### config.mk
export PLATFORM = ihp-sg13g2
export DESIGN_NAME = hdp_sequencer_flat
export DESIGN_NICKNAME = d
export VERILOG_FILES = /design/src/rtl/hdp_seq_pkg.sv /design/src/rtl/hdp_sequencer_if.sv /design/src/rtl/hdp_seq_rom.sv /design/src/rtl/hdp_sequencer.sv /design/src/flat_wrapper.sv
export SDC_FILE = /design/constraint.sdc
export NUM_CORES = 1
export LEC_CHECK = 0
export ABC_AREA = 1
export BUFFER_PORTS_ARGS = -buffer_cell sg13g2_buf_4
export CORE_AREA = 30 30 190 193
export CTS_BUF_LIST = sg13g2_buf_8
export CTS_CLUSTER_DIAMETER = 50
export DETAILED_ROUTE_END_ITERATION = 10
export DIE_AREA = 0 0 220 223
export PLACE_DENSITY_LB_ADDON = 0.12
export SYNTH_ARGS = -nofsm -noshare
export SYNTH_HDL_FRONTEND = slang
export SYNTH_SLANG_ARGS = --single-unit
### constraint.sdc
create_clock -name i_clock -period 1.5 [get_ports i_clock]
set_clock_uncertainty 0.05 [all_clocks]
set_input_delay 0.075 -clock i_clock [delete_from_list [all_inputs] [get_ports i_clock]]
set_output_delay 0.075 -clock i_clock [all_outputs]
set_load 0.1 [all_outputs]
### src/rtl/hdp_seq_pkg.sv
// hdp_seq_pkg: shared encodings, HDP register map and script entry format for the HDP sequencer.
package hdp_seq_pkg;
  typedef enum logic [1:0] {OP_WRITE = 2'd0, OP_RDCHK = 2'd1, OP_DELAY = 2'd2, OP_END = 2'd3} op_e;
  typedef enum logic [1:0] {MODE_SETUP = 2'd0, MODE_ACTIVATE = 2'd1, MODE_SHUTDOWN = 2'd2, MODE_ILLEGAL = 2'd3} mode_e;
  typedef enum logic [2:0] {ERR_NONE = 3'd0, ERR_MODE = 3'd1, ERR_ID = 3'd2, ERR_TIMEOUT = 3'd3} err_e;
  typedef enum logic [3:0] {
    S_IDLE, S_FETCH, S_ISSUE, S_WAIT_SPI, S_CHECK, S_DELAY, S_RETRY_WAIT, S_DONE, S_ERROR
  } state_e;
  typedef struct packed {
    op_e        op;
    logic [6:0] addr;
    logic [7:0] data;
  } entry_t;
  localparam logic [6:0] REG_MODE    = 7'h01;
  localparam logic [6:0] REG_CFG_A   = 7'h06;
  localparam logic [6:0] REG_CFG_B   = 7'h07;
  localparam logic [6:0] REG_SERIAL  = 7'h08;
  localparam logic [6:0] REG_CLOCK   = 7'h09;
  localparam logic [6:0] REG_ID      = 7'h78;
  localparam logic [7:0] ID_EXPECTED = 8'h20;
  localparam logic [7:0] SER_CMD_A   = 8'h30;
  localparam logic [7:0] SER_CMD_B   = 8'h40;
  localparam logic [7:0] HDP_OFF     = 8'h00;
  localparam logic [7:0] HDP_STANDBY = 8'h01;
  localparam logic [7:0] HDP_ACTIVE  = 8'h02;
  // DELAY entries carry a selector in the data byte rather than a count.
  localparam logic [7:0] DLY_STANDBY  = 8'h00;
  localparam logic [7:0] DLY_SHUTDOWN = 8'h01;
  function automatic entry_t mk_entry(op_e op, logic [6:0] addr, logic [7:0] data);
    return '{op: op, addr: addr, data: data};
  endfunction
endpackage

### src/rtl/hdp_sequencer_if.sv
// hdp_sequencer_if: begin/done handshake between the HDP sequencer (master) and the SPI master (slave).
interface hdp_sequencer_if;
  logic       o_spiTxBegin;
  logic [6:0] o_spiTxAddress;
  logic [7:0] o_spiTxData;
  logic       i_spiTxDone;
  logic       o_spiRxBegin;
  logic [6:0] o_spiRxAddress;
  logic [7:0] i_spiRxData;
  logic       i_spiRxDone;
  modport master (
    output o_spiTxBegin, o_spiTxAddress, o_spiTxData, o_spiRxBegin, o_spiRxAddress,
    input  i_spiTxDone, i_spiRxData, i_spiRxDone
  );
  modport slave (
    input  o_spiTxBegin, o_spiTxAddress, o_spiTxData, o_spiRxBegin, o_spiRxAddress,
    output i_spiTxDone, i_spiRxData, i_spiRxDone
  );
endinterface

### src/rtl/hdp_seq_rom.sv
// hdp_seq_rom: combinational (mode, step) -> script entry lookup; anything out of range reads as END.
module hdp_seq_rom
  import hdp_seq_pkg::*;
#(
  parameter int CLOCK_MHZ = 50
) (
  input  mode_e      mode_i,
  input  logic [3:0] step_i,
  output entry_t     entry_o
);
  always_comb begin
    entry_o = mk_entry(OP_END, 7'h00, 8'h00);
    case (mode_i)
      MODE_SETUP:
        case (step_i)
          4'd0:    entry_o = mk_entry(OP_RDCHK, REG_ID, ID_EXPECTED);
          4'd1:    entry_o = mk_entry(OP_WRITE, REG_CFG_A, 8'h00);
          4'd2:    entry_o = mk_entry(OP_WRITE, REG_CFG_B, 8'h00);
          4'd3:    entry_o = mk_entry(OP_WRITE, REG_SERIAL, SER_CMD_A);
          4'd4:    entry_o = mk_entry(OP_WRITE, REG_SERIAL, SER_CMD_B);
          4'd5:    entry_o = mk_entry(OP_WRITE, REG_CLOCK, 8'(CLOCK_MHZ));
          4'd6:    entry_o = mk_entry(OP_WRITE, REG_MODE, HDP_STANDBY);
          4'd7:    entry_o = mk_entry(OP_DELAY, 7'h00, DLY_STANDBY);
          default: entry_o = mk_entry(OP_END, 7'h00, 8'h00);
        endcase
      MODE_ACTIVATE:
        entry_o = step_i == 4'd0 ? mk_entry(OP_WRITE, REG_MODE, HDP_ACTIVE) : mk_entry(OP_END, 7'h00, 8'h00);
      MODE_SHUTDOWN:
        entry_o = step_i == 4'd0 ? mk_entry(OP_WRITE, REG_MODE, HDP_OFF) :
                  step_i == 4'd1 ? mk_entry(OP_DELAY, 7'h00, DLY_SHUTDOWN) : mk_entry(OP_END, 7'h00, 8'h00);
      default: entry_o = mk_entry(OP_END, 7'h00, 8'h00);
    endcase
  end
endmodule

### src/rtl/hdp_sequencer.sv
// hdp_sequencer: runs the SETUP/ACTIVATE/SHUTDOWN HDP register scripts over the SPI begin/done handshake,
// with read-verify retries, script delays and an SPI watchdog. HDP_SEQ_TRACE_EN adds a transaction trace port.
module hdp_sequencer
  import hdp_seq_pkg::*;
#(
  parameter int CLOCK_MHZ      = 50,
  parameter int STANDBY_DELAY  = 960001,
  parameter int SHUTDOWN_DELAY = 75001,
  parameter int MAX_RETRIES    = 3,
  parameter int RETRY_DELAY    = 50000000,
  parameter int SPI_TIMEOUT    = 65535,
  parameter int DELAY_W        = 32
) (
  input  logic       i_clock,
  input  logic       i_resetN,
  input  logic       i_start,
  input  logic [1:0] i_mode,
  output logic       o_busy,
  output logic       o_done,
  output logic       o_error,
  output logic [2:0] o_errCode,
  output logic [3:0] o_step,
  hdp_sequencer_if.master spi
`ifdef HDP_SEQ_TRACE_EN
  ,
  output logic        o_traceValid,
  output logic [15:0] o_traceData
`endif
);
  localparam logic [DELAY_W-1:0] LD_STANDBY  = DELAY_W'(STANDBY_DELAY - 1);
  localparam logic [DELAY_W-1:0] LD_SHUTDOWN = DELAY_W'(SHUTDOWN_DELAY - 1);
  localparam logic [DELAY_W-1:0] LD_RETRY    = DELAY_W'(RETRY_DELAY - 1);
  localparam logic [DELAY_W-1:0] LD_TIMEOUT  = DELAY_W'(SPI_TIMEOUT - 1);
  localparam logic [DELAY_W-1:0] CNT_ONE     = DELAY_W'(1);
  state_e             state_q;
  mode_e              mode_q;
  err_e               err_q;
  entry_t             entry_q;
  entry_t             rom_entry;
  logic [3:0]         step_q;
  logic [3:0]         rom_step;
  logic [7:0]         retry_q;
  logic [7:0]         rx_q;
  logic [DELAY_W-1:0] cnt_q;
  logic               busy_q, done_q, error_q;
  logic               tx_begin_q, rx_begin_q;
  logic [6:0]         tx_addr_q, rx_addr_q;
  logic [7:0]         tx_data_q;
  logic               is_rd, spi_done, at_end;
`ifdef HDP_SEQ_TRACE_EN
  logic               trace_valid_q;
  logic [15:0]        trace_data_q;
`endif
  // Peek at the next step while finishing one so a trailing END goes straight to DONE.
  assign rom_step = (state_q == S_WAIT_SPI || state_q == S_CHECK || state_q == S_DELAY) ? step_q + 4'd1 : step_q;
  hdp_seq_rom #(.CLOCK_MHZ(CLOCK_MHZ)) u_rom (
    .mode_i (mode_q),
    .step_i (rom_step),
    .entry_o(rom_entry)
  );
  assign is_rd    = entry_q.op == OP_RDCHK;
  assign spi_done = is_rd ? spi.i_spiRxDone : spi.i_spiTxDone;
  assign at_end   = rom_entry.op == OP_END;
  always_ff @(posedge i_clock or negedge i_resetN) begin
    if (!i_resetN) begin
      state_q    <= S_IDLE;
      mode_q     <= MODE_SETUP;
      err_q      <= ERR_NONE;
      entry_q    <= '0;
      step_q     <= '0;
      retry_q    <= '0;
      rx_q       <= '0;
      cnt_q      <= '0;
      busy_q     <= 1'b0;
      done_q     <= 1'b0;
      error_q    <= 1'b0;
      tx_begin_q <= 1'b0;
      rx_begin_q <= 1'b0;
      tx_addr_q  <= '0;
      tx_data_q  <= '0;
      rx_addr_q  <= '0;
`ifdef HDP_SEQ_TRACE_EN
      trace_valid_q <= 1'b0;
      trace_data_q  <= '0;
`endif
    end else begin
      tx_begin_q <= 1'b0;
      rx_begin_q <= 1'b0;
      done_q     <= 1'b0;
      error_q    <= 1'b0;
`ifdef HDP_SEQ_TRACE_EN
      trace_valid_q <= 1'b0;
`endif
      case (state_q)
        S_IDLE, S_DONE, S_ERROR: begin
          state_q <= S_IDLE;
          if (i_start) begin
            mode_q  <= mode_e'(i_mode);
            step_q  <= '0;
            retry_q <= '0;
            state_q <= i_mode == MODE_ILLEGAL ? S_ERROR : S_FETCH;
            busy_q  <= i_mode != MODE_ILLEGAL;
            error_q <= i_mode == MODE_ILLEGAL;
            err_q   <= i_mode == MODE_ILLEGAL ? ERR_MODE : ERR_NONE;
          end
        end
        S_FETCH: begin
          entry_q <= rom_entry;
          state_q <= S_ISSUE;
        end
        S_ISSUE: begin
          cnt_q <= entry_q.op == OP_DELAY ? (entry_q.data[0] ? LD_SHUTDOWN : LD_STANDBY) : LD_TIMEOUT;
          if (entry_q.op == OP_WRITE) begin
            tx_begin_q <= 1'b1;
            tx_addr_q  <= entry_q.addr;
            tx_data_q  <= entry_q.data;
          end
          if (is_rd) begin
            rx_begin_q <= 1'b1;
            rx_addr_q  <= entry_q.addr;
          end
          state_q <= entry_q.op == OP_DELAY ? S_DELAY : entry_q.op == OP_END ? S_DONE : S_WAIT_SPI;
          if (entry_q.op == OP_END) begin
            done_q <= 1'b1;
            busy_q <= 1'b0;
          end
        end
        S_WAIT_SPI: begin
          // Done is tested first so a completion on the final watchdog cycle still counts.
          if (spi_done) begin
`ifdef HDP_SEQ_TRACE_EN
            trace_valid_q <= 1'b1;
            trace_data_q  <= {2'b00, step_q, entry_q.op, is_rd ? spi.i_spiRxData : entry_q.data};
`endif
            if (is_rd) begin
              rx_q    <= spi.i_spiRxData;
              state_q <= S_CHECK;
            end else begin
              step_q  <= step_q + 4'd1;
              state_q <= at_end ? S_DONE : S_FETCH;
              done_q  <= at_end;
              busy_q  <= !at_end;
            end
          end else if (cnt_q == '0) begin
            state_q <= S_ERROR;
            error_q <= 1'b1;
            busy_q  <= 1'b0;
            err_q   <= ERR_TIMEOUT;
          end else begin
            cnt_q <= cnt_q - CNT_ONE;
          end
        end
        S_CHECK: begin
          if (rx_q == entry_q.data) begin
            step_q  <= step_q + 4'd1;
            state_q <= at_end ? S_DONE : S_FETCH;
            done_q  <= at_end;
            busy_q  <= !at_end;
          end else if (retry_q < 8'(MAX_RETRIES)) begin
            retry_q <= retry_q + 8'd1;
            cnt_q   <= LD_RETRY;
            state_q <= S_RETRY_WAIT;
          end else begin
            state_q <= S_ERROR;
            error_q <= 1'b1;
            busy_q  <= 1'b0;
            err_q   <= ERR_ID;
          end
        end
        S_RETRY_WAIT: begin
          state_q <= cnt_q == '0 ? S_FETCH : S_RETRY_WAIT;
          cnt_q   <= cnt_q - CNT_ONE;
        end
        S_DELAY: begin
          if (cnt_q <= CNT_ONE) begin
            step_q  <= step_q + 4'd1;
            state_q <= at_end ? S_DONE : S_FETCH;
            done_q  <= at_end;
            busy_q  <= !at_end;
          end else begin
            cnt_q <= cnt_q - CNT_ONE;
          end
        end
        default: state_q <= S_IDLE;
      endcase
    end
  end
  assign o_busy             = busy_q;
  assign o_done             = done_q;
  assign o_error            = error_q;
  assign o_errCode          = err_q;
  assign o_step             = step_q;
  assign spi.o_spiTxBegin   = tx_begin_q;
  assign spi.o_spiTxAddress = tx_addr_q;
  assign spi.o_spiTxData    = tx_data_q;
  assign spi.o_spiRxBegin   = rx_begin_q;
  assign spi.o_spiRxAddress = rx_addr_q;
`ifdef HDP_SEQ_TRACE_EN
  assign o_traceValid = trace_valid_q;
  assign o_traceData  = trace_data_q;
`endif
endmodule

### src/flat_wrapper.sv
// flat-port wrapper written by rule: the top's interface ports become plain ports
module hdp_sequencer_flat import hdp_seq_pkg::*;
#(
  parameter int CLOCK_MHZ      = 50,
  parameter int STANDBY_DELAY  = 960001,
  parameter int SHUTDOWN_DELAY = 75001,
  parameter int MAX_RETRIES    = 3,
  parameter int RETRY_DELAY    = 50000000,
  parameter int SPI_TIMEOUT    = 65535,
  parameter int DELAY_W        = 32
)
  (i_clock, i_resetN, i_start, i_mode, o_busy, o_done, o_error, o_errCode, o_step, spi_o_spiTxBegin, spi_o_spiTxAddress, spi_o_spiTxData, spi_o_spiRxBegin, spi_o_spiRxAddress, spi_i_spiTxDone, spi_i_spiRxData, spi_i_spiRxDone);
  hdp_sequencer_if spi_i ();
  input  logic i_clock;
  input  logic i_resetN;
  input  logic i_start;
  input  logic [1:0] i_mode;
  output logic o_busy;
  output logic o_done;
  output logic o_error;
  output logic [2:0] o_errCode;
  output logic [3:0] o_step;
  output wire logic [$bits(spi_i.o_spiTxBegin)-1:0] spi_o_spiTxBegin;
  output wire logic [$bits(spi_i.o_spiTxAddress)-1:0] spi_o_spiTxAddress;
  output wire logic [$bits(spi_i.o_spiTxData)-1:0] spi_o_spiTxData;
  output wire logic [$bits(spi_i.o_spiRxBegin)-1:0] spi_o_spiRxBegin;
  output wire logic [$bits(spi_i.o_spiRxAddress)-1:0] spi_o_spiRxAddress;
  input wire logic [$bits(spi_i.i_spiTxDone)-1:0] spi_i_spiTxDone;
  input wire logic [$bits(spi_i.i_spiRxData)-1:0] spi_i_spiRxData;
  input wire logic [$bits(spi_i.i_spiRxDone)-1:0] spi_i_spiRxDone;
  assign spi_o_spiTxBegin = spi_i.o_spiTxBegin;
  assign spi_o_spiTxAddress = spi_i.o_spiTxAddress;
  assign spi_o_spiTxData = spi_i.o_spiTxData;
  assign spi_o_spiRxBegin = spi_i.o_spiRxBegin;
  assign spi_o_spiRxAddress = spi_i.o_spiRxAddress;
  assign spi_i.i_spiTxDone = spi_i_spiTxDone;
  assign spi_i.i_spiRxData = spi_i_spiRxData;
  assign spi_i.i_spiRxDone = spi_i_spiRxDone;
  hdp_sequencer #(.CLOCK_MHZ(CLOCK_MHZ), .STANDBY_DELAY(STANDBY_DELAY), .SHUTDOWN_DELAY(SHUTDOWN_DELAY), .MAX_RETRIES(MAX_RETRIES), .RETRY_DELAY(RETRY_DELAY), .SPI_TIMEOUT(SPI_TIMEOUT), .DELAY_W(DELAY_W)) u_core (.i_clock(i_clock), .i_resetN(i_resetN), .i_start(i_start), .i_mode(i_mode), .o_busy(o_busy), .o_done(o_done), .o_error(o_error), .o_errCode(o_errCode), .o_step(o_step), .spi(spi_i));
endmodule
== Word-level counts from Yosys, hierarchy flattened ==
Memory sizes are Yosys's and may differ from the RTL's.
Cells that the tools add are included.

* Flip-flop bits (word level): 105
* ROM bits: 112
* Output and inout bits: 34
* Memories: 1

{| class="wikitable"
|+ Memory list
! memory !! words !! width !! rd ports !! clocked after memory_dff !! write ports !! RTL line !! text
|-
| (name not given) || 8 || 14 || 1 || 0 || 0 || hdp_seq_rom.sv:15 || <nowiki>case (step_i)</nowiki>
|}

* Add/subtract/negate cells: 3
* Magnitude comparators: 2
* Eq/ne operators: 34
* Muxes and demuxes: 70
* Reductions and logical operators: 24

{| class="wikitable"
|+ Operators with widths
! cell !! number
|-
| 32-bit 2-to-1 mux || 6
|-
| 32-bit one-hot mux with 5 select lines || 1
|-
| 4-bit 2-to-1 mux || 15
|-
| 17-bit 2-to-1 mux || 3
|-
| 17-bit one-hot mux with 3 select lines || 1
|-
| 32-bit by 1-bit less-or-equal comparator with 1-bit output (second input constant) || 1
|-
| 32-bit logical NOT || 1
|-
| 32-bit by 1-bit subtractor with 32-bit output (second input constant) || 1
|-
| 4-bit one-hot mux with 7 select lines || 1
|-
| 1-bit 2-to-1 mux || 24
|-
| 3-bit 2-to-1 mux || 8
|-
| 8-bit 2-to-1 mux || 3
|-
| 2-bit != test (second input constant) || 12
|-
| 20-bit 2-to-1 mux || 1
|-
| 6-bit AND reduction || 3
|-
| 4-bit by 3-bit equality test with 1-bit output (second input constant) || 4
|-
| 16-bit 2-to-1 mux || 1
|-
| 4-bit one-hot mux with 4 select lines || 1
|-
| 8-bit one-hot mux with 2 select lines || 1
|-
| 2-bit equality test (second input constant) || 5
|-
| 5-bit nonzero test || 2
|-
| 3-bit one-hot mux with 3 select lines || 1
|-
| 8-bit by 1-bit adder with 8-bit output (second input constant) || 1
|-
| 4-bit by 1-bit equality test with 1-bit output (second input constant) || 2
|-
| other kinds (24) || 34
|}

== Logic depth before layout (Yosys ltp) ==
Gate-level depths: netlist of the first run.

* Word-level depth: 13
* Gate-level depth with buffers: 17
* Gate-level depth less buffers: 17

== Modules after synthesis ==
A second synthesis of the first run with hierarchy kept.

* Cells, all modules: 709
* Area, all modules: 10,792.0 um^2

{| class="wikitable"
|+ Modules (own cells, without submodules)
! module !! instances !! cells each !! area an instance (um^2)
|-
| hdp_sequencer || 1 || 656 || 10,351.1
|-
| hdp_seq_rom || 1 || 53 || 440.9
|}

== Worst setup path after synthesis of the first run ==
No wires, ideal clock.

* Kind: register -> register
* Start point: register u_core.step_q[0] (netlist: u_core.o_step[0])
* End point: register u_core.state_q[2]
* Library setup time: 118 ps
* Arrival time: 1,577 ps
* Path slack: -244 ps
* Stages on the path, launching flop included: 14
* Path through: dfrbpq_1 > buf_1 > nand2_1 > xnor2_1 > nand2_1 > nand2_1 > a21oi_1 > nand2_1 > nor3_1 > nor2_1 > nand3_1 > nand2_1 > nor2b_1 > nor2b_1

* Word-level cells in the longest chain between the ends: 11

{| class="wikitable"
|+ Ends and longest elaborated chain
! what !! RTL line !! text
|-
| start, declared || hdp_sequencer.sv:40 || <nowiki>logic [3:0] step_q;</nowiki>
|-
| start signal, assigned || hdp_sequencer.sv:139 || <nowiki>step_q <= step_q + 4'd1;</nowiki>
|-
| start signal, assigned || hdp_sequencer.sv:155 || <nowiki>step_q <= step_q + 4'd1;</nowiki>
|-
| start signal, assigned || hdp_sequencer.sv:176 || <nowiki>step_q <= step_q + 4'd1;</nowiki>
|-
| 4-bit by 1-bit adder with 4-bit output || hdp_sequencer.sv:55 || <nowiki>assign rom_step = (state_q == S_WAIT_SPI || state_q == S_CHECK || state_q == S_DELAY) ? step_q + 4'd1 : step_q ...</nowiki>
|-
| 4-bit 2-to-1 mux (*) || hdp_sequencer.sv:55 ||
|-
| branches (longest 3 deep; another with memory read 8 x 14 bit) || n/a ||
|-
| 17-bit one-hot mux with 3 select lines (*) || hdp_seq_rom.sv:13 || <nowiki>case (mode_i)</nowiki>
|-
| 2-bit equality test (*) || hdp_sequencer.sv:63 || <nowiki>assign at_end = rom_entry.op == OP_END;</nowiki>
|-
| 3-bit 2-to-1 mux (*) || hdp_sequencer.sv:140, hdp_sequencer.sv:156, hdp_sequencer.sv:177 ||
|-
| 4-bit 2-to-1 mux || hdp_sequencer.sv:135 || <nowiki>if (is_rd) begin</nowiki>
|-
| 4-bit 2-to-1 mux || hdp_sequencer.sv:130 || <nowiki>if (spi_done) begin</nowiki>
|-
| 4-bit one-hot mux with 7 select lines (*) || hdp_sequencer.sv:94 || <nowiki>case (state_q)</nowiki>
|-
| end signal, assigned || hdp_sequencer.sv:140 || <nowiki>state_q <= at_end ? S_DONE : S_FETCH;</nowiki>
|-
| end signal, assigned || hdp_sequencer.sv:156 || <nowiki>state_q <= at_end ? S_DONE : S_FETCH;</nowiki>
|-
| end signal, assigned || hdp_sequencer.sv:177 || <nowiki>state_q <= at_end ? S_DONE : S_FETCH;</nowiki>
|-
| end, declared || hdp_sequencer.sv:35 || <nowiki>state_e state_q;</nowiki>
|}

Mark *: on every way between the ends. The select of a mux whose other input is x is not followed.
A chain may end at the register's enable or synchronous reset.

== Final worst setup path of the first run ==
* Start point: register u_core.state_q[2]
* End point: register u_core.step_q[0] (netlist: u_core.o_step[0])

* Word-level cells in the longest chain between the ends: 4

{| class="wikitable"
|+ Ends and longest elaborated chain
! what !! RTL line !! text
|-
| start signal, assigned || hdp_sequencer.sv:101 || <nowiki>state_q <= i_mode == MODE_ILLEGAL ? S_ERROR : S_FETCH;</nowiki>
|-
| start signal, assigned || hdp_sequencer.sv:122 || <nowiki>state_q <= entry_q.op == OP_DELAY ? S_DELAY : entry_q.op == OP_END ? S_DONE : S_WAIT_SPI;</nowiki>
|-
| start signal, assigned || hdp_sequencer.sv:140 ||
|-
| 4-bit by 3-bit equality test with 1-bit output (tied with other cells) || hdp_sequencer.sv:94 ||
|-
| 3-bit OR reduction || hdp_sequencer.sv:94 ||
|-
| 4-bit nonzero test (no source line) / 2-bit != test (equally long branches) || n/a ||
|-
| 6-bit AND reduction (no source line) || n/a ||
|}

Parallel ways exist; a longest one is shown, timed or not.

==> run metrics, run 1 <==
status=finished, violations left; hold_ws=0.1556 ns; Die ar.=0.04906 sq mm; DRT Wirelength=19000 um; PnR worst setup slack=-0.07750 ns; setup TNS=-0.2972 ns; Max stage delay on crit path=0.20 ns; Cell Chain, Critical Path=inv_2 > nor2_2 > nand2_2 > buf_4 > nand2_2 > nand2b_2 > buf_1 > buf_1 > buf_1 > buf_1 > buf_1 > buf_1 > buf_1 > buf_1 > buf_1 > buf_1 > buf_1 > o21ai_1; TritonCTS clock tree=built; Clock Sinks=89; port bufs=44; crit path time final=1.578 ns; Vias=4627; period utilisation layout=105.2%; cell taking the most area after synthesis=dfrbpq_1; starting density of the core=33.91%; sequential share of the synthesized area=49.64%; VDD IR max=0.01253 V; WP depth=18; DR WL/cell=21.96 um; Setup CP Type=reg -> reg; Synth top area share=49.64%; Final GP Congestion=0.4921; unrepaired setup endpoints after global routing=true; Worst Path Arrival=1.64 ns; CP max FO=7; r2r worst-path depth=18; Post-layout nets=867; Max-cap violations=0; htree depth=4; Hold Path Class=in -> reg; final instance area=0.01181 sq mm; post-route ant nets=0; Synth Cell Area=0.008784 sq mm; f_max=633.9 MHz; placed cell areas=0.01041 sq mm; Die X-Extent=220 um; LEAKAGE=940.1 nW; io pins=49; first-pass GRT wire length=30210 um; Main synth FF type=dfrbpq_1; ANT cells=0; cells taking the most area after synthesis=dfrbpq_1 50%, nand2_1 8.7%, o21ai_1 6.7%, nor2_1 6.3%, inv_1 4.6%; largest net degree at the start of global routing=17; Synth Area per Inst=14.26 sq um; Cell Rows=43; max-fanout violation count=1; Yosys reg bits=89; most used cell, CP=buf_1; top post-synthesis cells by count=105 x nand2_1, 89 x dfrbpq_1, 76 x nor2_1; count leader, synth=nand2_1; Remaining Overflow, GRT=0; synthesized instance count=616; DRC errors left=0; routed vias/inst=5.349; Pwr Density=1101 mW/mm^2; initial drt markers=173; Worst-Skew Late Latency=0.24 ns; wl on Metal2=11150 um; Rel. slew slack=90.10%; failing checks=fanout limit, setup timing; max-slew violation count=0; Setup crit end kind=flop; CTS Buffer Depth=2; DR WL Metal3=7564 um; Worst path slowest cell=dfrbpq_2; Unique masters post-synth=33; Die Height=223 um; DP Wirelength=14750 um; CTS Buf Count=17; FILL cells=1632; crit path launch type=flop; Worst-path clk slew=0.03 ns; antenna violations before repair=0; vias in the first global route=4887; routed wl Metal4=284 um; Hold Crit Depth=5; CP top delay family=buffers and inverters; CTS Root Cell=buf_8; gr usage total=5.321%; proportion of layout cells with a drive suffix above 1=23.58%; final core utilization=45.58%; YS warnings=1; critical path required time=1.56 ns; Area Growth Syn to Fin=34.41%; Tap Count=0; Worst-Margin Slew=0.2483 ns; core area=0.02590 sq mm; Setup Viol. Count Final=13; worst path buffer plus inverter count=13; final hold violations=0; DR pass1 iterations=4
placed cells by master (no fill, tap or decap), drive strengths merged:
master / count
buf: 247
nand2: 112
inv: 97
dfrbpq: 89
nor2: 79
o21ai: 65
a21oi: 41
nor2b: 22
nor3: 21
nand3: 18
xnor2: 11
dlygate4sd3: 11
nand2b: 11
a22oi: 10
nand4: 7
mux2: 6
nor4: 5
tielo: 4
or2: 2
a221oi: 2
a21o: 2
xor2: 1
and2: 1
and3: 1
report_power, final:
part           switching [W]  internal [W]
combinational        0.00395       0.00263
sequential          0.000374       0.00454
clock               0.000645      0.000856
total                0.00497       0.00802
stage by stage:
stage	power [W]	instances	worst slack, ns
after global placement	0.01048	786	-0.1830
final	0.01300	865	-0.07750
after global routing	0.01382	865	-0.1828
after detailed placement	0.01054	786	-0.1942
after CTS	0.01253	856	-0.08056
after floorplan	0.008673	619	0.002179
worst paths after layout:
kind / from / slack, ns / endpoint
setup / recovery: u_core.state_q[2] / -0.08 / u_core.o_step[0]
hold / removal: i_start / 0.16 / u_core.o_busy
setup reg to reg: u_core.state_q[2] / -0.08 / u_core.o_step[0]
hold reg to reg: u_core.retry_q[6] / 0.23 / u_core.retry_q[6]
max in group asynchronous: i_resetN / 0.55 / u_core.cnt_q[14]
min in group asynchronous: i_resetN / 0.37 / u_core.retry_q[3]
logic make-up (layout without fill, tap and decap cells):
| family | after synthesis | after routing | synth area share (%) |
|---|---|---|---|
| other | 1 | 4 | 0.08263 |
| xor gates and xnor gates | 12 | 12 | 1.983 |
| DFF | 89 | 89 | 49.64 |
| and+or+nand+nor | 279 | 279 | 25.99 |
| muxes | 6 | 6 | 1.239 |
| AOI/OAI and AO/OA | 120 | 120 | 12.87 |
| buffers and inverters | 109 | 355 | 8.201 |
tightest hold or removal path, delay by kind of cell:
kind,cells,cell delay [ns]
buf+inv,1,0.06
compound gates,2,0.12
simple gates,2,0.16
sequential cells by signal (all words and copies together) (netlist names), 2 cells and up:
register / flops
u_core.entry_q: 11
u_core.o_errCode: 2
u_core.spi.o_spiTxData: 5
u_core.rx_q: 8
u_core.mode_q: 2
u_core.o_step: 4
u_core.retry_q: 8
u_core.state_q: 4
u_core.cnt_q: 32
u_core.spi.o_spiTxAddress: 4
u_core.spi.o_spiRxAddress: 4
routing by layer:
layer	track usage [%]	part of all wire [%]
Metal2	14.15	59
Metal3	7.837	40
Metal4	0.009057	1.5
Metal5	0	0
cell type report:
type | instances | area [sq um] | share of cell area [%]
sequential | 89 | 4378 | 37.08
inverter | 82 | 479.0 | 4.057
timing repair buffer | 241 | 2437 | 20.64
clock inverter | 15 | 81.65 | 0.6916
clock buffer | 17 | 401.0 | 3.396
multi-input combinational | 417 | 4001 | 33.89
tie | 4 | 29.03 | 0.2459
timing repair:
item,CTS,global route
setup endpoints to repair,41,57
resized for setup,47,59
hold buffers,11,0
endpoints found under the hold margin,14,0
setup buffers,27,11
pin swaps,18,23
Note: power is estimated with default switching activity, not from simulation.
==> run 2, diff against run 1 <==
--- a/config.mk
+++ b/config.mk
@@ -7,11 +7,11 @@
 export LEC_CHECK = 0
 export ABC_AREA = 1
 export BUFFER_PORTS_ARGS = -buffer_cell sg13g2_buf_4
-export CORE_AREA = 30 30 190 193
+export CORE_AREA = 18 18 178 181
 export CTS_BUF_LIST = sg13g2_buf_8
 export CTS_CLUSTER_DIAMETER = 50
 export DETAILED_ROUTE_END_ITERATION = 10
-export DIE_AREA = 0 0 220 223
+export DIE_AREA = 0 0 196 199
 export PLACE_DENSITY_LB_ADDON = 0.12
 export SYNTH_ARGS = -nofsm -noshare
 export SYNTH_HDL_FRONTEND = slang
==> run 2 against run 1 <==
  * The flow still finishes with violations (fanout limit, setup timing)
  * Combinational power grew 5.0%
  * Clock power about the same
  * Final cell count is 0.92% lower
  * First-iteration DRC count is 27% lower
  * Sequential share of layout area shrank 0.45 points
  * Global-route usage rose by 1.2 points
  * Sequential cell count stayed put
  * Non-clock buffer count down 8
  * Wire length decreased by 3.1%
  * Worst setup slack gained 0.058 ns
  * Power increased by 2.5%
==> run metrics, run 2 (synthesis gave the netlist of run 1 again) <==
status=finished, violations left; failing checks=fanout limit, setup timing; final hold violations=0 (unchanged); r2r worst-path depth=13 (-5); Cell Chain, Critical Path=nor2_2 > nand4_1 > nor3_2 > nand2_2 > inv_4 > nand2_2 > buf_2 > nand2_2 > nor2b_2 > inv_4 > nor3_2 > nor2b_1 > nor2b_1; final instance area=0.01195 sq mm (+1.2%); Post-layout nets=859 (-0.92%); Critical R2R Capture=u_core.state_q[2]; largest net degree at the start of global routing=17 (unchanged); critical path required time=1.57 ns (about the same); Pwr Density=1115 mW/mm^2 (+1.3%); Setup crit end kind=flop; Max stage delay on crit path=0.19 ns (about the same); post-route ant nets=0 (unchanged); worst path buffer plus inverter count=3 (-10); final core utilization=47.22% (+1.6 points); Worst-path clk slew=0.03 ns (about the same); DRT Wirelength=18410 um (-3.1%); DR pass1 iterations=5 (+1); DR WL/cell=21.48 um (-2.2%); VDD IR max=0.02857 V (+130%); gr usage total=6.484% (+1.2 points); htree depth=4 (unchanged); DRC errors left=0 (unchanged); PnR worst setup slack=-0.01993 ns (+0.05758 ns); unrepaired setup endpoints after global routing=true; CTS Buf Count=17 (unchanged); most used cell, CP=nand2_2; initial drt markers=127 (-27%); Worst Path Arrival=1.59 ns (-0.05 ns); max-slew violation count=0 (unchanged); routed vias/inst=5.376 (+0.50%); Area Growth Syn to Fin=36.00%; port bufs=44 (unchanged); Setup CP Type=reg -> reg; Die Height=199 um (-11%); vias in the first global route=4755 (-2.7%); io pins=49 (unchanged); top flop regs=u_core.cnt_q x32, u_core.entry_q x11; TritonCTS clock tree=built; Tap Count=0 (unchanged); Rel. slew slack=90.18% (about the same); f_max=657.9 MHz (+3.8%); Tot Pwr=0.01332 W (+2.5%); Vias=4607 (-0.43%); Hold Path Class=in -> async; max reg flops=32 (unchanged); CTS Root Cell=buf_8; Worst-Margin Slew=0.2462 ns (-0.002119 ns); Final GP Congestion=0.4798 (-2.5%); Worst-Skew Late Latency=0.24 ns (about the same); proportion of layout cells with a drive suffix above 1=23.80% (+0.22 points); Die ar.=0.03900 sq mm (-20%); first-pass GRT wire length=29300 um (-3.0%); most frequent cells in the layout=151 x buf_1, 83 x inv_1, 80 x dfrbpq_1; Cell Rows=42 (-2.3%); max-fanout violation count=1 (unchanged); Worst R2R Setup Slack=-0.02 ns (+0.06 ns); Max-cap violations=0 (unchanged); crit path time final=1.520 ns (-0.05758 ns); worst r2r src=u_core.cnt_q[4]; Setup Viol. Count Final=4 (-9); CTS Buffer Depth=2 (unchanged); crit path launch type=flop; core area=0.02530 sq mm (-2.3%); commonest non-fill, non-tap cell in the layout=buf_1; Remaining Overflow, GRT=0 (unchanged); CP top delay family=simple AND/OR/NAND/NOR gates; period utilisation layout=101.3% (-3.8 points); antenna violations before repair=0 (unchanged); LEAKAGE=898.6 nW (-4.4%); setup TNS=-0.02637 ns (+0.2709 ns); Clock Sinks=89 (unchanged); ANT cells=0 (unchanged); starting density of the core=34.72% (+0.81 points); DP Wirelength=14090 um (-4.5%); FILL cells=1574 (-3.6%); Worst path slowest cell=dfrbpq_2; Reg with most FFs=u_core.cnt_q; Die X-Extent=196 um (-11%); CP max FO=4 (-3); placed cell areas=0.01039 sq mm (-0.14%)
-- run 2: changes by cell type in the layout (fill, tap and decap cells not counted), moves of 4 or more --
cell     change
nand2_2      +8
nand2_1      -8
nor2_1       +4
buf_16       +4
buf_2       -12
nor2_2       -4
-- run 2: per-layer routing --
layer | wire length, um | vias to the layer above | global-route usage, %
Metal2 | 10500 | 2035 | 17.14
Metal3 | 7665 | 57 | 9.706
Metal5 | 0 | - | 0
Metal1 | - | 2515 | -
Metal4 | 236 | 0 | 0
-- run 2: layout make-up --
class                      count  area, sq um  share of cell area (%)
clock buffer                  17        401.0                   3.357
clock inverter                15        81.65                  0.6835
inverter                      82        493.5                   4.131
multi-input combinational    417         4046                   33.87
sequential                    89         4376                   36.63
tie                            4        29.03                  0.2430
timing repair buffer         233         2518                   21.08
-- run 2: repair_timing --
| item | in CTS | in global routing |
|---|---|---|
| resized for setup | 24 | 89 |
| setup endpoints to repair | 25 | 61 |
| setup buffers | 7 | 30 |
| pin swaps | 10 | 29 |
| hold endpoints to repair | 10 | 0 |
| hold buffers | 10 | 0 |
-- run 2: where the power goes --
part           internal [W]  total, W  switching, W
Combinational       0.00291   0.00691       0.00400
Sequential          0.00453   0.00489      0.000361
Clock              0.000856   0.00151      0.000657
Total               0.00830    0.0133       0.00502
-- run 2: stage by stage --
step	hold WS [ns]	setup WS [ns]	std cells
2_1_floorplan	0.1220	0.002179	619
3_3_place_gp	0.1974	-0.09467	779
3_5_place_dp	0.1970	-0.1317	779
4_1_cts	0.1309	0.0005793	828
5_1_grt	0.1155	-0.1407	857
6_report	0.1355	-0.01993	857
-- run 2: how the worst max path moves through the flow --
stage / start / endpoint / slack [ns] / depth (start not counted)
2_1_floorplan: u_core.o_step[1] / u_core.state_q[2] / 0.002 / 15
3_3_place_gp: u_core.retry_q[3] / u_core.cnt_q[22] / -0.09 / 10
3_5_place_dp: u_core.state_q[2] / u_core.state_q[1] / -0.13 / 16
4_1_cts: u_core.state_q[3] / u_core.cnt_q[23] / 0.0006 / 13
5_1_grt: u_core.cnt_q[4] / u_core.cnt_q[30] / -0.14 / 9
6_report: u_core.cnt_q[4] / u_core.state_q[2] / -0.02 / 13
==> run 3, diff against run 2 <==
==> constraint.sdc (replaced) <==
create_clock -name i_clock -period 1.7 [get_ports i_clock]
set_clock_uncertainty 0.05 [all_clocks]
set_input_delay 0.085 -clock i_clock [delete_from_list [all_inputs] [get_ports i_clock]]
set_output_delay 0.085 -clock i_clock [all_outputs]
set_load 0.1 [all_outputs]
==> run 3 against run 2 <==
  * The run ends with fanout limit unresolved
  * Non-clock buffer count down 80
  * Final cell count down 9.3%
  * Critical path depth is 3 lower
  * Fmax fell by 5.2%
  * Die area is the same
  * Highest routed layer unchanged
  * Power is 21% lower
  * Utilization decreased by 4.7 points
  * Sequential power shrank 11%
  * First-iteration DRC count increased by 31%
==> run metrics, run 3 (synthesis gave the netlist of run 1 again) <==
max-slew violation count=0 (unchanged); Setup crit end=u_core.cnt_q[31]; Max stage delay on crit path=0.20 ns (about the same); htree depth=4 (unchanged); Final GP Congestion=0.5433 (+13%); Die ar.=0.03900 sq mm (unchanged); post-route ant nets=0 (unchanged); crit path launch type=flop; unrepaired setup endpoints after global routing=true; Setup crit end kind=flop; period utilisation layout=94.33% (-7.0 points); f_max=623.6 MHz (-5.2%); Remaining Overflow, GRT=0 (unchanged); DR WL Metal3=7452 um (-2.8%); Die Height=199 um (unchanged); top flop regs=u_core.cnt_q x32, u_core.entry_q x11; Hold Path Class=in -> reg; commonest non-fill, non-tap cell in the layout=nand2_1; final hold violations=0 (unchanged); CP top delay family=simple AND/OR/NAND/NOR gates; worst r2r src=u_core.cnt_q[4]; first-pass GRT wire length=28010 um (-4.4%); Worst-path clk slew=0.03 ns (about the same); Max-cap violations=0 (unchanged); r2r worst-path depth=10 (-3); proportion of layout cells with a drive suffix above 1=16.60% (-7.2 points); ANT cells=0 (unchanged); status=finished, violations left; port bufs=44 (unchanged); Cell Rows=42 (unchanged); crit path from=u_core.cnt_q[4]; most frequent cells in the layout=99 x nand2_1, 88 x inv_1, 82 x buf_1; DR pass1 iterations=5 (unchanged); setup TNS=0 ns (+0.02637 ns); Setup Viol. Count Final=0 (-4); wl on Metal2=9817 um (-6.5%); final non-filler cell total=777 (-9.3%); Setup CP Type=reg -> reg; max reg flops=32 (unchanged); starting density of the core=34.72% (unchanged); dpl cells=716 (-8.1%); Cell Chain, Critical Path=nor2_2 > nand4_1 > nor3_2 > buf_2 > nand4_1 > buf_2 > nor3_2 > nand3_1 > a21oi_2 > o21ai_1; CP max FO=5 (+1); Worst-Skew Late Latency=0.24 ns (about the same); Vias=4505 (-2.2%); gr usage total=6.204% (-0.28 points); multi-input logic area=0.003785 sq mm (-6.5%); Clock Sinks=89 (unchanged); critical path required time=1.77 ns (+0.20 ns); DR WL/cell=22.66 um (+5.5%); CTS Buffer Depth=2 (unchanged); Area Growth Syn to Fin=22.45%; vias in the first global route=4631 (-2.6%); Die X-Extent=196 um (unchanged); Pwr Density=973.0 mW/mm^2 (-13%); routed wl Metal4=333 um (+41%); io pins=49 (unchanged); Reg area=0.004375 sq mm (about the same); worst path buffer plus inverter count=2 (-1); failing checks=fanout limit; Critical R2R Capture=u_core.cnt_q[31]; Rel. slew slack=88.81% (-1.4 points); antenna violations before repair=0 (unchanged); WP depth=10 (-3); CTS Buf Count=17 (unchanged); initial drt markers=167 (+31%); max-fanout violation count=1 (unchanged); core area=0.02530 sq mm (unchanged); Worst Path Arrival=1.67 ns (+0.08 ns); crit path time final=1.604 ns (+0.08361 ns); Worst-Margin Slew=0.2805 ns (+0.03435 ns); FILL cells=1613 (+2.5%); LEAKAGE=957.0 nW (+6.5%); VDD IR max=0.01853 V (-35%); CTS Root Cell=buf_8; Tap Count=0 (unchanged); Reg with most FFs=u_core.cnt_q; DRC errors left=0 (unchanged); routed vias/inst=5.798 (+7.9%); Worst R2R Setup Slack=0.1 ns (+0.12 ns); Worst path slowest cell=dfrbpq_2; DP Wirelength=13700 um (-2.8%); DRT Wirelength=17600 um (-4.4%); TritonCTS clock tree=built; Post-layout nets=779 (-9.3%); largest net degree at the start of global routing=17 (unchanged)
run 3: cell types whose count changed in the layout (fill, tap and decap cells not counted), sizes merged:
cell,before,now
buf,240,159
dlygate4sd3,10,11
run 3: how the worst min path moves through the flow:
stage	startpoint	endpoint	slack [ns]	depth (start not counted)
3_3_place_gp	i_mode[0]	u_core.mode_q[0]	0.21	3
2_1_floorplan	i_resetN	u_core.cnt_q[0]	0.13	0
4_1_cts	i_resetN	u_core.retry_q[5]	0.004	1
6_report	i_start	u_core.o_errCode[1]	0.10	3
5_1_grt	i_start	u_core.o_errCode[1]	0.1	3
3_5_place_dp	i_mode[0]	u_core.mode_q[0]	0.21	3
run 3: worst min-delay path, stage by stage:
cell and delay, ns:
buf_4 0.06, nor2b_1 0.12, a21oi_1 0.06
run 3: power breakdown:
| part | switching [W] | internal [W] | total (W) |
|---|---|---|---|
| combinational | 0.00310 | 0.00168 | 0.00478 |
| clock | 0.000576 | 0.000755 | 0.00133 |
| sequential | 0.000351 | 0.00400 | 0.00435 |
run 3: area by class of cell:
cell class,instances,area share [%]
Clock inverter,15,0.7591
Clock buffer,17,3.728
Timing Repair Buffer,153,15.08
Multi-Input combinational cell,417,35.19
Tie cell,4,0.2699
Sequential cell,89,40.67
Inverter,82,4.302
run 3: repair_timing:
action / CTS / global route
setup endpoints to repair: 5 / 49
resized for setup: 9 / 24
setup buffers: 4 / 14
endpoints found under the hold margin: 10 / 2
hold buffers: 10 / 1
pin swaps: 2 / 9
run 3: routing by layer:
layer | share of wire, % | global-route usage (%)
Metal2 | 56 | 16.05
Metal3 | 42 | 9.530
Metal4 | 1.9 | 0.03456
Metal5 | 0 | 0
run 3: through the flow:
stage	cell area [sq um]	power, W	setup slack, ns	hold slack [ns]	util (%)
6_report	10760	0.01047	0.09646	0.1047	42.51
5_1_grt	10760	0.01114	-0.05683	0.09599	42.51
4_1_cts	10530	0.01035	0.01198	0.004432	41.61
3_5_place_dp	9807	0.008878	-0.1498	0.2050	38.76
3_3_place_gp	9807	0.008819	-0.08207	0.2078	38.76
2_1_floorplan	8809	0.007609	0.1170	0.1320	-
